File: src/rtl/dioptase_io_pkg.sv
// dioptase_io_pkg
//   Shared constants and types for the memory-mapped I/O blocks.
//   - RX status word layout: {overflow, 6'b0, count[8:0]}
//   - RX data word layout:   {7'b0, valid, byte[7:0]}
//   - Default sizing of the UART receive buffer
//   - Position of the UART RX interrupt in the 16-bit interrupts vector
package dioptase_io_pkg;

  // RX status register bit positions
  localparam int OVF_BIT   = 15;
  localparam int COUNT_MSB = 8;

  // RX data register: bit that flags a real byte (0 means the pop hit an empty FIFO)
  localparam int VALID_BIT = 8;

  // Default UART RX buffer sizing
  localparam int RX_DEPTH_DEFAULT      = 16;
  localparam int RX_THRESH_DEFAULT     = 8;
  localparam int RX_IDLE_TICKS_DEFAULT = 1000;

  // Bit of the interrupts vector driven by the UART RX buffer irq
  localparam int UART_RX_IRQ_IDX = 2;

  // Idle-timeout tracker: ARMED is counting or waiting for data,
  // FIRED means the timeout for the current idle period was already signalled.
  typedef enum logic {
    TMR_ARMED = 1'b0,
    TMR_FIRED = 1'b1
  } rx_timer_state_e;

endpackage

File: src/rtl/uart_rx_buffer_byte_fifo.sv
// byte_fifo
//   Byte-wide circular FIFO with a registered read port.
//   Ports:
//     clk, rst    - clock, asynchronous active-high reset (pointers and count only)
//     push, din   - write strobe and byte; ignored when full unless popping the same cycle
//     pop         - read strobe; ignored when empty
//     dout        - head byte captured on an accepted pop (valid the cycle after)
//     count       - fill level, 0..DEPTH (9 bits so that 256 fits)
//     full, empty - decoded from count
module byte_fifo #(
  parameter int DEPTH = 16
) (
  input  logic       clk,
  input  logic       rst,
  input  logic       push,
  input  logic [7:0] din,
  input  logic       pop,
  output logic [7:0] dout,
  output logic [8:0] count,
  output logic       full,
  output logic       empty
);

  localparam int AW = $clog2(DEPTH);
  localparam logic [8:0] DEPTH_C = 9'(DEPTH);

  logic [7:0]    mem [DEPTH];
  logic [7:0]    dout_q;
  logic [AW-1:0] wr_ptr_q, wr_ptr_d;
  logic [AW-1:0] rd_ptr_q, rd_ptr_d;
  logic [8:0]    count_q, count_d;
  logic          do_push, do_pop;

  always_comb begin
    do_pop   = pop && (count_q != 9'd0);
    // A pop in the same cycle frees the slot a full FIFO would otherwise refuse.
    do_push  = push && ((count_q != DEPTH_C) || do_pop);
    // DEPTH is a power of two, so the natural AW-bit wrap is the modulo.
    wr_ptr_d = do_push ? wr_ptr_q + AW'(1) : wr_ptr_q;
    rd_ptr_d = do_pop  ? rd_ptr_q + AW'(1) : rd_ptr_q;
    count_d  = count_q + 9'(do_push) - 9'(do_pop);
  end

  always_ff @(posedge clk or posedge rst) begin
    if (rst) begin
      wr_ptr_q <= '0;
      rd_ptr_q <= '0;
      count_q  <= '0;
    end else begin
      wr_ptr_q <= wr_ptr_d;
      rd_ptr_q <= rd_ptr_d;
      count_q  <= count_d;
    end
  end

  // Storage and read register carry no reset so they map onto block RAM.
  // When full, wr_ptr == rd_ptr; a push+pop then reads the old head (read-first).
  always_ff @(posedge clk) begin
    if (do_push) mem[wr_ptr_q] <= din;
    if (do_pop)  dout_q <= mem[rd_ptr_q];
  end

  assign dout  = dout_q;
  assign count = count_q;
  assign full  = (count_q == DEPTH_C);
  assign empty = (count_q == 9'd0);

endmodule

File: src/rtl/uart_rx_buffer.sv
// uart_rx_buffer
//   Receive-side buffer between the UART receiver and the memory-mapped I/O region.
//   Ports:
//     clk, rst          - clock, asynchronous active-high reset
//     in_valid, in_data - one-cycle strobe and byte from the UART receiver
//     pop_en            - CPU read of the RX data register
//     rd_data           - {7'b0, valid, byte}, updated one cycle after pop_en
//     status            - {overflow, 6'b0, count[8:0]}
//     clr_ovf           - clears the sticky overflow flag
//     irq               - one-cycle pulse: fill level rose to THRESH, or idle timeout
module uart_rx_buffer
  import dioptase_io_pkg::*;
#(
  parameter int DEPTH      = RX_DEPTH_DEFAULT,
  parameter int THRESH     = RX_THRESH_DEFAULT,
  parameter int IDLE_TICKS = RX_IDLE_TICKS_DEFAULT
) (
  input  logic        clk,
  input  logic        rst,
  input  logic        in_valid,
  input  logic [7:0]  in_data,
  input  logic        pop_en,
  output logic [15:0] rd_data,
  output logic [15:0] status,
  input  logic        clr_ovf,
  output logic        irq
);

  localparam int IW = $clog2(IDLE_TICKS + 1);
  localparam logic [IW-1:0] IDLE_MAX = IW'(IDLE_TICKS);
  localparam logic [8:0]    THRESH_C = 9'(THRESH);

  logic [7:0] fifo_dout;
  logic [8:0] fifo_count;
  logic       fifo_full, fifo_empty;

  logic       push_ok, pop_ok, ovf_set, idle_clear, thresh_hit, timeout_hit;
  logic [8:0] count_next;

  logic            ovf_q, ovf_d;
  logic            rd_valid_q, rd_valid_d;
  logic            irq_q, irq_d;
  logic [IW-1:0]   idle_q, idle_d;
  rx_timer_state_e tmr_state_q, tmr_state_d;

  byte_fifo #(.DEPTH(DEPTH)) u_fifo (
    .clk   (clk),
    .rst   (rst),
    .push  (push_ok),
    .din   (in_data),
    .pop   (pop_ok),
    .dout  (fifo_dout),
    .count (fifo_count),
    .full  (fifo_full),
    .empty (fifo_empty)
  );

  always_comb begin
    pop_ok     = pop_en && !fifo_empty;
    push_ok    = in_valid && (!fifo_full || pop_ok);
    ovf_set    = in_valid && fifo_full && !pop_en;
    count_next = fifo_count + 9'(push_ok) - 9'(pop_ok);

    // Set beats a same-cycle clear so an overflow is never lost.
    ovf_d = ovf_set ? 1'b1 : (clr_ovf ? 1'b0 : ovf_q);

    // rd_data only changes on a pop request; an empty pop reads back as all-zero.
    rd_valid_d = pop_en ? pop_ok : rd_valid_q;

    // Only an arrival from below counts: draining through THRESH, or
    // bouncing 9->8->9, must not re-interrupt the CPU.
    thresh_hit = push_ok && !pop_ok && (count_next == THRESH_C) && (fifo_count != THRESH_C);

    idle_clear = push_ok || fifo_empty;
    if (idle_clear)
      idle_d = '0;
    else if (idle_q == IDLE_MAX)
      idle_d = idle_q;
    else
      idle_d = idle_q + IW'(1);

    timeout_hit = (tmr_state_q == TMR_ARMED) && !idle_clear &&
                  (idle_d == IDLE_MAX) && (idle_q != IDLE_MAX);

    tmr_state_d = tmr_state_q;
    case (tmr_state_q)
      TMR_ARMED: if (timeout_hit) tmr_state_d = TMR_FIRED;
      TMR_FIRED: if (idle_clear)  tmr_state_d = TMR_ARMED;
      default:   tmr_state_d = TMR_ARMED;
    endcase

    irq_d = thresh_hit || timeout_hit;
  end

  always_ff @(posedge clk or posedge rst) begin
    if (rst) begin
      ovf_q       <= 1'b0;
      rd_valid_q  <= 1'b0;
      irq_q       <= 1'b0;
      idle_q      <= '0;
      tmr_state_q <= TMR_ARMED;
    end else begin
      ovf_q       <= ovf_d;
      rd_valid_q  <= rd_valid_d;
      irq_q       <= irq_d;
      idle_q      <= idle_d;
      tmr_state_q <= tmr_state_d;
    end
  end

  // The FIFO read register has no reset; the registered valid bit masks it.
  always_comb begin
    rd_data            = '0;
    rd_data[VALID_BIT] = rd_valid_q;
    rd_data[7:0]       = rd_valid_q ? fifo_dout : 8'h00;
    status                = '0;
    status[OVF_BIT]       = ovf_q;
    status[COUNT_MSB:0]   = fifo_count;
  end

  assign irq = irq_q;

endmodule

File: config.mk
export PLATFORM = ihp-sg13g2
export DESIGN_NAME = uart_rx_buffer
export DESIGN_NICKNAME = d
export VERILOG_FILES = /design/src/rtl/dioptase_io_pkg.sv /design/src/rtl/uart_rx_buffer_byte_fifo.sv /design/src/rtl/uart_rx_buffer.sv
export SDC_FILE = /design/constraint.sdc
export NUM_CORES = 1
export LEC_CHECK = 0
export BUFFER_PORTS_ARGS = -buffer_cell sg13g2_buf_2
export CAP_MARGIN = 5
export CELL_PAD_IN_SITES_DETAIL_PLACEMENT = 1
export CELL_PAD_IN_SITES_GLOBAL_PLACEMENT = 2
export CORE_MARGIN = 20
export CORE_UTILIZATION = 40
export CTS_CLUSTER_SIZE = 4
export DETAILED_ROUTE_END_ITERATION = 10
export MAX_ROUTING_LAYER = Metal4
export PLACE_DENSITY_LB_ADDON = 0.1
export SETUP_SLACK_MARGIN = 0.3
export SLEW_MARGIN = 0
export SYNTH_ARGS = -nofsm -noshare
export SYNTH_HDL_FRONTEND = slang
export SYNTH_SLANG_ARGS = --single-unit
File: constraint.sdc
create_clock -name clk -period 4.3 [get_ports clk]
set_input_delay 0.645 -clock clk [delete_from_list [all_inputs] [get_ports clk]]
set_output_delay 0.645 -clock clk [all_outputs]
set_load 0.005 [all_outputs]
==> results of run 1 <==
-- area by class of cell --
class | count | area [µm²] | share of cell area
repair buffers | 72 | 581 | 0.0343
inverters | 9 | 49.0 | 0.00290
flip-flops and latches | 167 | 8180 | 0.484
clock inverters | 7 | 38.1 | 0.00225
clock buffers | 49 | 1500 | 0.0890
tie cells | 149 | 1080 | 0.0640
multi-input cells | 320 | 5470 | 0.324
-- tightest hold or removal path, cell delays in order, from the launching register on --
cell and delay [ns]:
dfrbpq_1 0.17, nand2b_1 0.05, o21ai_1 0.04
-- kinds of logic (layout without fill, tap and decap cells) --
family | Yosys count | in the layout | share of synthesized area
other cells | 2 | 149 | 0.00101
simple gates | 106 | 106 | 0.0683
buf+inv | 79 | 137 | 0.0539
xor+xnor | 24 | 24 | 0.0241
flops | 167 | 167 | 0.566
compound gates | 14 | 14 | 0.00979
mux | 176 | 176 | 0.276
-- synthesized netlist by cell type (all sizes together) (5+ instances only) --
cell type and instances:
nor3 7, nand2 14, nor4 6, nor2 22, o21ai 6, xnor2 13, dfrbpq 167, inv 9
xor2 11, nand4 8, buf 70, nor2b 5, mux4 40, nand3 17, mux2 136, and2 14
-- sequential cells by signal, summed over array words and instances, names as in the netlist --
signal and count:
rd_valid_q 1, idle_q 10, u_fifo.wr_ptr_q 4, tmr_state_q 1
ovf_q 1, u_fifo.mem 128, u_fifo.count 9, irq 1
u_fifo.dout 8, u_fifo.rd_ptr_q 4
-- stage by stage --
stage | hold WS, ns | setup slack [ns]
global route | 0.320 | 1.98
floorplan | 0.265 | 2.68
detailed placement | 0.292 | 1.75
global placement | 0.304 | 1.84
finish | 0.297 | 2.12
CTS | 0.301 | 2.13
-- placed cells by master (no fill, tap or decap) --
master	synthesis	layout
dfrbpq_1	167	167
mux2_1	136	136
tiehi	1	136
mux4_1	40	40
buf_1	41	40
buf_8	9	33
buf_2	13	32
nor2_1	22	22
nand3_1	17	17
inv_1	9	16
buf_16	0	16
nand2_1	14	14
xnor2_1	13	13
and2_1	13	13
tielo	1	13
xor2_1	11	11
nand4_1	8	8
nor3_1	6	6
o21ai_1	6	6
nor2b_1	5	5
nor4_1	4	4
or4_1	3	3
nand2b_1	3	3
nand3b_1	3	3
a21oi_1	3	3
a21o_1	3	3
nor4_2	2	2
or2_1	2	2
a22oi_1	2	2
and2_2	1	1
or3_1	1	1
nor3_2	1	1
and3_1	1	1
-- power breakdown --
part / internal [mW] / total [mW] / switching [mW]
combinational: 0.945 / 1.51 / 0.562
clock: 1.11 / 1.63 / 0.517
sequential: 3.05 / 3.34 / 0.290
total: 5.10 / 6.47 / 1.37
-- path summary, 6_finish.rpt --
path / from / endpoint / slack (ns) / depth (start not counted)
min in group asynchronous: rst / u_fifo.rd_ptr_q[3] / 0.59 / 2
worst min-delay path: ovf_q / ovf_q / 0.30 / 2
worst min register to register: ovf_q / ovf_q / 0.30 / 2
worst max-delay path: pop_en / u_fifo.mem[7][6] / 2.12 / 8
worst max register to register: u_fifo.count[6] / u_fifo.mem[7][6] / 2.14 / 7
max in group asynchronous: rst / tmr_state_q / 2.91 / 5
-- per-layer routing --
metal	track usage	up-vias	wire length [µm]
Metal4	0	0	196
Metal3	0.116	29	12600
Metal2	0.167	2247	13900
Metal1	-	2442	-
Metal5	-	-	0
==> run_results.csv, run 1 <==
group,metric,value,unit
sta,rsz0062_at_grt,"no",
yosys,synth_flop_cell,"dfrbpq_1",
sta,fin_skew,0.00640,ns
routing,wl_per_cell,34.5,µm
yosys,synth-seq-cells,167,
power_and_ir_drop,ir_drop,0.00741,V
sta,setup_viol,0,
floorplan,rows,49,
worst_hold_path,holdCritPathClass,"reg -> reg",
yosys,synth_top_area_share,0.566,
sta,drv_fanout,1,
floorplan,start_util,0.411,
routing,antenna_left,0,
sta,max_freq,459,MHz
global_route,grt_pass1_vias,5458,
setup_path,path_class,"in -> reg",
clock_network,numClockSinks,167,
clock_network,clock_latency,0.37,ns
placement,placed_cells,717,
status,violations,"max-fanout violations",
placement,io_buffers,32,
setup_path,path_cells,"buf_2 > inv_1 > nand4_1 > and2_1 > and2_2 > buf_1 > nand4_1 > mux2_1",
layout,finalNonFillerCells,773,
clock_network,cts_hold_buf,0,
routing,drt-initial-drc-count,199,
power_and_ir_drop,total_power,6.47,mW
clock_network,cts_setup_buffers,0,
sta,maxSlewHeadroom,0.567,
yosys,yosys_warnings,1,
routing,vias,4718,
status,status,"finished with violations",
clock_network,cts_buffers,49,
setup_path,cp_data_arrival_time,2.42,ns
layout,diodes,0,
layout,final_util,0.481,
yosys,yosysTopAreaCell,"dfrbpq_1",
setup_path,crit_family,"simple AND/OR/NAND/NOR gates",
yosys,yosysUniqueCellTypes,33,
setup_path,cp-end-kind,"flop",
layout,syn2layout_area_growth,17.0,%
sta,tightest_slew,1.09,ns
placement,place.gp.congestion,0.588,
placement,hpwlAfterDp,18900,µm
floorplan,dieWidth,230,µm
routing,viasPerCell,6.10,
yosys,netlist_area,14400,µm²
global_route,track_usage,0.0961,
floorplan,dieArea,52900,µm²
floorplan,nWellTaps,0,
layout,drive_above_1_share,0.110,
setup_path,cp_slowest_cell,"nand4_1",
yosys,synth.avg_cell_area,25.4,µm²
routing,drc,0,
setup_path,critPathMaxFanout,8,
routing,routed_wl,26700,µm
setup_path,slowest_delay,0.77,ns
sta,period_share,0.507,
power_and_ir_drop,power_leakage,1200,nW
floorplan,fp.coreArea,35100,µm²
yosys,ys_top_cells_by_area,"dfrbpq_1, mux2_1, mux4_1",
routing,drtPass1Iterations,4,
floorplan,die_h,230,µm
global_route,grt_overflow_total,0,
sta,fin_crit,2.18,ns
clock_network,ctsResizeCount,0,
clock_network,cts_buffer_depth,3,
layout,fillerInstances,2115,
clock_network,htree_levels,5,
clock_network,cts_root_buf,"buf_8",
sta,hold_viol,0,
layout,nNetsFinal,781,
global_route,grt_antenna_before_repair,0,
sta,drv_slew,0,
yosys,synth_cells,568,
placement,placedInstanceArea,15400,µm²
clock_network,clk_pin_slew,0.02,ns
setup_path,path_buf_inv,3,
setup_path,worstPathRequired,4.55,ns
power_and_ir_drop,power.density,383,nW/µm²
global_route,grt_pass1_wl,40700,µm
global_route,grt_max_degree,17,
clock_network,cts_tree,"done",
yosys,ys_seq_area_frac,0.566,
sta,tns,0,ns
flow_run,max_cap_viol_count,0,
setup_path,start_kind,"input port",
layout,finalInstanceArea,16900,µm²
setup_path,cp_common_cell,"nand4_1",
floorplan,ioPinCount,46,
(Power assumes the default switching activity.)
==> run 2, diff against run 1 <==
clock period = 1.9 ns   (was 4.3 ns; I/O delays follow)
==> run_results.csv, run 2 (synthesis results as in run 1) <==
group,metric,value,unit
routing,viasPerCell,5.99,
setup_path,timing.rr.start,"u_fifo.count[1]",
routing,drtPass1Iterations,4,
layout,nNetsFinal,816,
sta,fin_crit,1.53,ns
sta,hold_viol,0,
global_route,grt_max_degree,17,
sta,drv_fanout,1,
clock_network,numClockSinks,167,
layout,final_common_cell,"dfrbpq_1",
setup_path,regToRegEndpoint,"u_fifo.mem[15][0]",
clock_network,clk_pin_slew,0.03,ns
layout,final_util,0.495,
placement,hpwlAfterDp,19200,µm
routing,vias,4843,
clock_network,cts_root_buf,"buf_8",
layout,final_cell_mix,"dfrbpq_1, mux2_1, tiehi",
floorplan,dieWidth,230,µm
setup_path,path_class,"reg -> reg",
clock_network,cts_buffer_depth,3,
setup_path,cp_data_arrival_time,1.78,ns
status,violations,"max-fanout violations",
worst_hold_path,holdPathEnd,"ovf_q",
clock_network,cts_tree,"done",
setup_path,rrSetupSlack,0.37,ns
floorplan,rows,49,
layout,syn2layout_area_growth,20.3,%
global_route,grt_overflow_total,0,
power_and_ir_drop,power.density,853,nW/µm²
status,status,"finished with violations",
floorplan,ioPinCount,46,
sta,setup_viol,0,
power_and_ir_drop,power_leakage,1180,nW
layout,diodes,0,
floorplan,dieArea,52900,µm²
layout,largest_register_ffs,128,
placement,place.gp.congestion,0.588,
sta,tightest_slew,0.414,ns
sta,maxSlewHeadroom,0.835,
global_route,grt_pass1_wl,40800,µm
routing,wl_per_cell,33.3,µm
global_route,grt_antenna_before_repair,0,
power_and_ir_drop,ir_drop,0.00578,V
clock_network,cts_hold_buf,0,
power_and_ir_drop,total_power,14.8,mW
routing,drt-initial-drc-count,206,
sta,rsz0062_at_grt,"no",
routing,antenna_left,0,
placement,io_buffers,32,
sta,fin_skew,0.0123,ns
layout,drive_above_1_share,0.156,
worst_hold_path,holdPathStages,3,
sta,max_freq,653,MHz
floorplan,fp.coreArea,35100,µm²
clock_network,clock_latency,0.38,ns
worst_hold_path,min_from,"clr_ovf",
routing,routed_wl,26900,µm
floorplan,nWellTaps,0,
setup_path,start_kind,"flop",
setup_path,rr_worst_depth,10,
sta,tns,0,ns
sta,drv_slew,0,
sta,period_share,0.806,
setup_path,critPathMaxFanout,8,
clock_network,cts_buffers,49,
worst_hold_path,holdCritPathClass,"in -> reg",
setup_path,worstPathRequired,2.15,ns
clock_network,htree_levels,5,
layout,regMostFlops,"u_fifo.mem",
global_route,grt_pass1_vias,5441,
floorplan,start_util,0.411,
flow_run,max_cap_viol_count,0,
floorplan,die_h,230,µm
routing,drc,0,
setup_path,cp-end-kind,"flop",
global_route,track_usage,0.0956,
run 2: how the worst max path moves through the flow:
| stage | start | to | slack [ns] | cells past startpoint |
|---|---|---|---|---|
| 4_1_cts | u_fifo.count[5] | u_fifo.mem[2][4] | 0.19 | 7 |
| 6_report | u_fifo.count[1] | u_fifo.mem[15][0] | 0.37 | 10 |
| 5_1_grt | u_fifo.count[1] | u_fifo.mem[15][0] | 0.30 | 10 |
| 3_5_place_dp | pop_en | u_fifo.mem[15][0] | -0.07 | 8 |
| 3_3_place_gp | pop_en | u_fifo.mem[15][1] | -0.04 | 8 |
| 2_1_floorplan | u_fifo.count[6] | u_fifo.mem[15][0] | 0.51 | 10 |
run 2: repair_timing:
| item | 4_1_cts | 5_1_grt |
|---|---|---|
| resized for setup | 8 | 10 |
| pin swaps | 6 | 5 |
| setup buffers | 17 | 4 |
| setup endpoints to repair | 124 | 80 |
run 2: worst max-delay path, cell delays in order (launching register included):
cell      delay [ns]
dfrbpq_1        0.22
nor4_2          0.17
nand4_1         0.14
buf_2           0.12
buf_1           0.07
and2_1          0.08
and2_2          0.11
buf_4           0.10
nand4_1         0.07
buf_4           0.15
mux2_1          0.18
run 2: metal layers:
metal   GRT usage  vias to the layer above  wire length (µm)
Metal1          -                     2517                 -
Metal2      0.168                     2280             14400
Metal3      0.114                       46             12300
Metal4          0                        0               213
Metal5          -                        -                 0
run 2: where the power goes:
| part | total, mW | switching, mW | internal [mW] |
|---|---|---|---|
| sequential | 7.59 | 0.672 | 6.91 |
| clock | 3.69 | 1.18 | 2.51 |
| combinational | 3.55 | 1.34 | 2.21 |
| total | 14.8 | 3.19 | 11.6 |
run 2: area by class of cell:
class	count	area, µm²
Sequential cell	167	8190
Tie cell	149	1080
Timing Repair Buffer	107	1020
Inverter	9	49.0
Multi-Input combinational cell	320	5490
Clock buffer	49	1500
Fill cell	2085	17700
Clock inverter	7	38.1
run 2: metrics by stage:
stage	instance area [µm²]	std cells	hold WS, ns	setup slack, ns
floorplan	15500	715	0.265	0.512
CTS	17300	804	0.0808	0.192
global route	17400	808	0.0793	0.301
finish	17400	808	0.107	0.369
detailed placement	15500	731	0.272	-0.0714
global placement	15500	731	0.271	-0.0369
==> run 3, diff against run 2 <==
ABC_AREA = 1   (was default)
clock period = 1.59 ns   (was 1.9 ns; I/O delays follow)
==> run_results.csv, run 3 <==
group,metric,value,unit
status,status,"finished with violations",
status,violations,"max-fanout violations",
sta,hold_ws,0.0561,ns
clock_network,cts_tree,"done",
yosys,netlist_area,14600,µm²
setup_path,rrSetupSlack,0.05,ns
clock_network,clk_pin_slew,0.03,ns
clock_network,numClockSinks,167,
layout,largest_register_ffs,128,
setup_path,regToRegEndpoint,"irq",
routing,wl_per_cell,26.3,µm
setup_path,path_buf_inv,1,
yosys,yosysTopAreaCell,"dfrbpq_1",
routing,drtPass1Iterations,4,
yosys,synth_top_area_share,0.561,
placement,dp_slack,0.0122,ns
worst_hold_path,holdPathStages,3,
power_and_ir_drop,power_leakage,972,nW
yosys,synth_cells,923,
layout,syn2layout_area_growth,38.8,%
floorplan,ioPinCount,46,
layout,regMostFlops,"u_fifo.mem",
power_and_ir_drop,power.density,951,nW/µm²
setup_path,timing.rr.start,"u_fifo.count[1]",
yosys,synth-seq-cells,167,
setup_path,cp-end-kind,"flop",
floorplan,dieWidth,231,µm
power_and_ir_drop,ir_drop,0.0347,V
setup_path,path_class,"reg -> reg",
setup_path,rr_worst_depth,16,
placement,hpwlAfterDp,23800,µm
layout,final_common_cell,"dfrbpq_1",
worst_hold_path,holdPathEnd,"ovf_q",
routing,antenna_left,0,
setup_path,path_cells,"nor2_2 > nand2_2 > nor2_2 > nand2_2 > nand3_1 > xnor2_1 > buf_1 > nand3_1 > nand2b_2 > xnor2_1 > nand2_1 > nor2_2 > nand2_2 > nor2_2 > nand2_2 > nand2_2",
floorplan,fp.coreArea,35300,µm²
sta,rsz0062_at_grt,"yes",
global_route,track_usage,0.113,
routing,drc,0,
sta,final.setup.worst_slack,0.0465,ns
floorplan,dieArea,53300,µm²
routing,drt-initial-drc-count,250,
global_route,grt_pass1_wl,50900,µm
yosys,ys_seq_area_frac,0.561,
floorplan,nWellTaps,0,
global_route,grt_max_degree,17,
setup_path,worstPathRequired,1.85,ns
floorplan,start_util,0.413,
layout,final_cell_mix,"dfrbpq_1, o21ai_1, tiehi",
setup_path,start_kind,"flop",
setup_path,crit_family,"simple AND/OR/NAND/NOR gates",
layout,regArea,8200,µm²
layout,diodes,0,
layout,fillerInstances,2303,
yosys,yosysUniqueCellTypes,26,
layout,multi_input_area,6070,µm²
yosys,synth.avg_cell_area,15.8,µm²
sta,fin_skew,0.0131,ns
sta,maxSlewHeadroom,0.881,
worst_hold_path,min_from,"clr_ovf",
clock_network,cts_buffer_depth,3,
flow_run,max_cap_viol_count,0,
floorplan,die_h,231,µm
setup_path,cp_data_arrival_time,1.81,ns
yosys,synth_flop_cell,"dfrbpq_1",
layout,nNetsFinal,1286,
sta,tns,0,ns
power_and_ir_drop,total_power,19.2,mW
sta,drv_fanout,1,
layout,finalInstanceArea,20200,µm²
yosys,yosys_warnings,1,
floorplan,rows,49,
sta,max_freq,648,MHz
setup_path,cp_common_cell,"nand2_2",
placement,place.gp.congestion,0.625,
worst_hold_path,holdCritPathClass,"in -> reg",
sta,tightest_slew,0.298,ns
global_route,grt_antenna_before_repair,0,
clock_network,htree_levels,5,
routing,viasPerCell,5.48,
placement,io_buffers,32,
sta,hold_viol,0,
sta,fin_crit,1.54,ns
clock_network,cts_buffers,49,
placement,placedInstanceArea,16500,µm²
global_route,grt_overflow_total,0,
setup_path,cp_slowest_cell,"dfrbpq_2",
setup_path,critPathMaxFanout,3,
global_route,grt_pass1_vias,7491,
yosys,synthTopCellsByCount,"nand2_1, dfrbpq_1, o21ai_1",
clock_network,cts_hold_buf,0,
clock_network,clock_latency,0.38,ns
routing,vias,7001,
routing,routed_wl,33600,µm
setup_path,slowest_delay,0.19,ns
sta,period_share,0.971,
sta,setup_viol,0,
yosys,ys_top_cells_by_area,"dfrbpq_1, nand2_1, o21ai_1",
sta,drv_slew,0,
yosys,yosysMostFrequentCell,"nand2_1",
layout,drive_above_1_share,0.264,
clock_network,cts_root_buf,"buf_8",
## run 3: layout make-up
class | count | area share
Clock buffer | 49 | 0.0743
Clock inverter | 7 | 0.00188
Inverter | 52 | 0.0160
Multi-Input combinational cell | 637 | 0.300
Sequential cell | 167 | 0.405
Tie cell | 149 | 0.0534
Timing Repair Buffer | 217 | 0.149
## run 3: how the worst max path moves through the flow
stage / startpoint / end / slack, ns / depth (start not counted)
finish: u_fifo.count[1] / irq / 0.05 / 16
global placement: pop_en / tmr_state_q / 0.02 / 10
detailed placement: u_fifo.count[8] / irq / 0.01 / 16
global route: u_fifo.count[7] / irq / -0.08 / 16
floorplan: u_fifo.count[2] / irq / 0.14 / 15
CTS: u_fifo.count[2] / irq / 0.09 / 16
## run 3: timing repair
item,CTS,global route
setup buffers,36,38
hold endpoints to repair,0,0
pin swaps,19,32
setup endpoints to repair,145,146
gates resized for setup,134,153
## run 3: per-stage QoR
stage                      util  std cells
final                     0.573       1278
after global routing      0.573       1278
after CTS                 0.538       1240
after detailed placement  0.466       1148
after global placement    0.466       1148
after floorplan               -       1070
## run 3: cell families (layout without fill, tap and decap cells)
family | Yosys count | count (layout) | synth area share
xor gates and xnor gates | 22 | 22 | 0.0219
DFF | 167 | 167 | 0.561
AOI/OAI and AO/OA | 190 | 190 | 0.122
buffers and inverters | 117 | 325 | 0.0523
and+or+nand+nor | 425 | 425 | 0.242
other | 2 | 149 | 0.000995
## run 3: worst register-to-register path, stage delays in order, from the launching register on
cell and delay [ns]:
dfrbpq_2 0.19, nor2_2 0.08, nand2_2 0.07, nor2_2 0.07, nand2_2 0.06, nand3_1 0.08, xnor2_1 0.15, buf_1 0.12
nand3_1 0.10, nand2b_2 0.06, xnor2_1 0.10, nand2_1 0.09, nor2_2 0.07, nand2_2 0.06, nor2_2 0.06, nand2_2 0.05
nand2_2 0.03
## run 3: power breakdown
part	switching, mW	internal [mW]
clock	1.42	3.00
combinational	3.07	2.84
sequential	0.724	8.19
## run 3: layer usage
layer / GRT usage / vias to the layer above / routed length (µm)
Metal1: - / 3718 / -
Metal2: 0.197 / 3224 / 18400
Metal3: 0.136 / 59 / 15000
Metal4: 0.000244 / 0 / 208
Metal5: - / - / 0
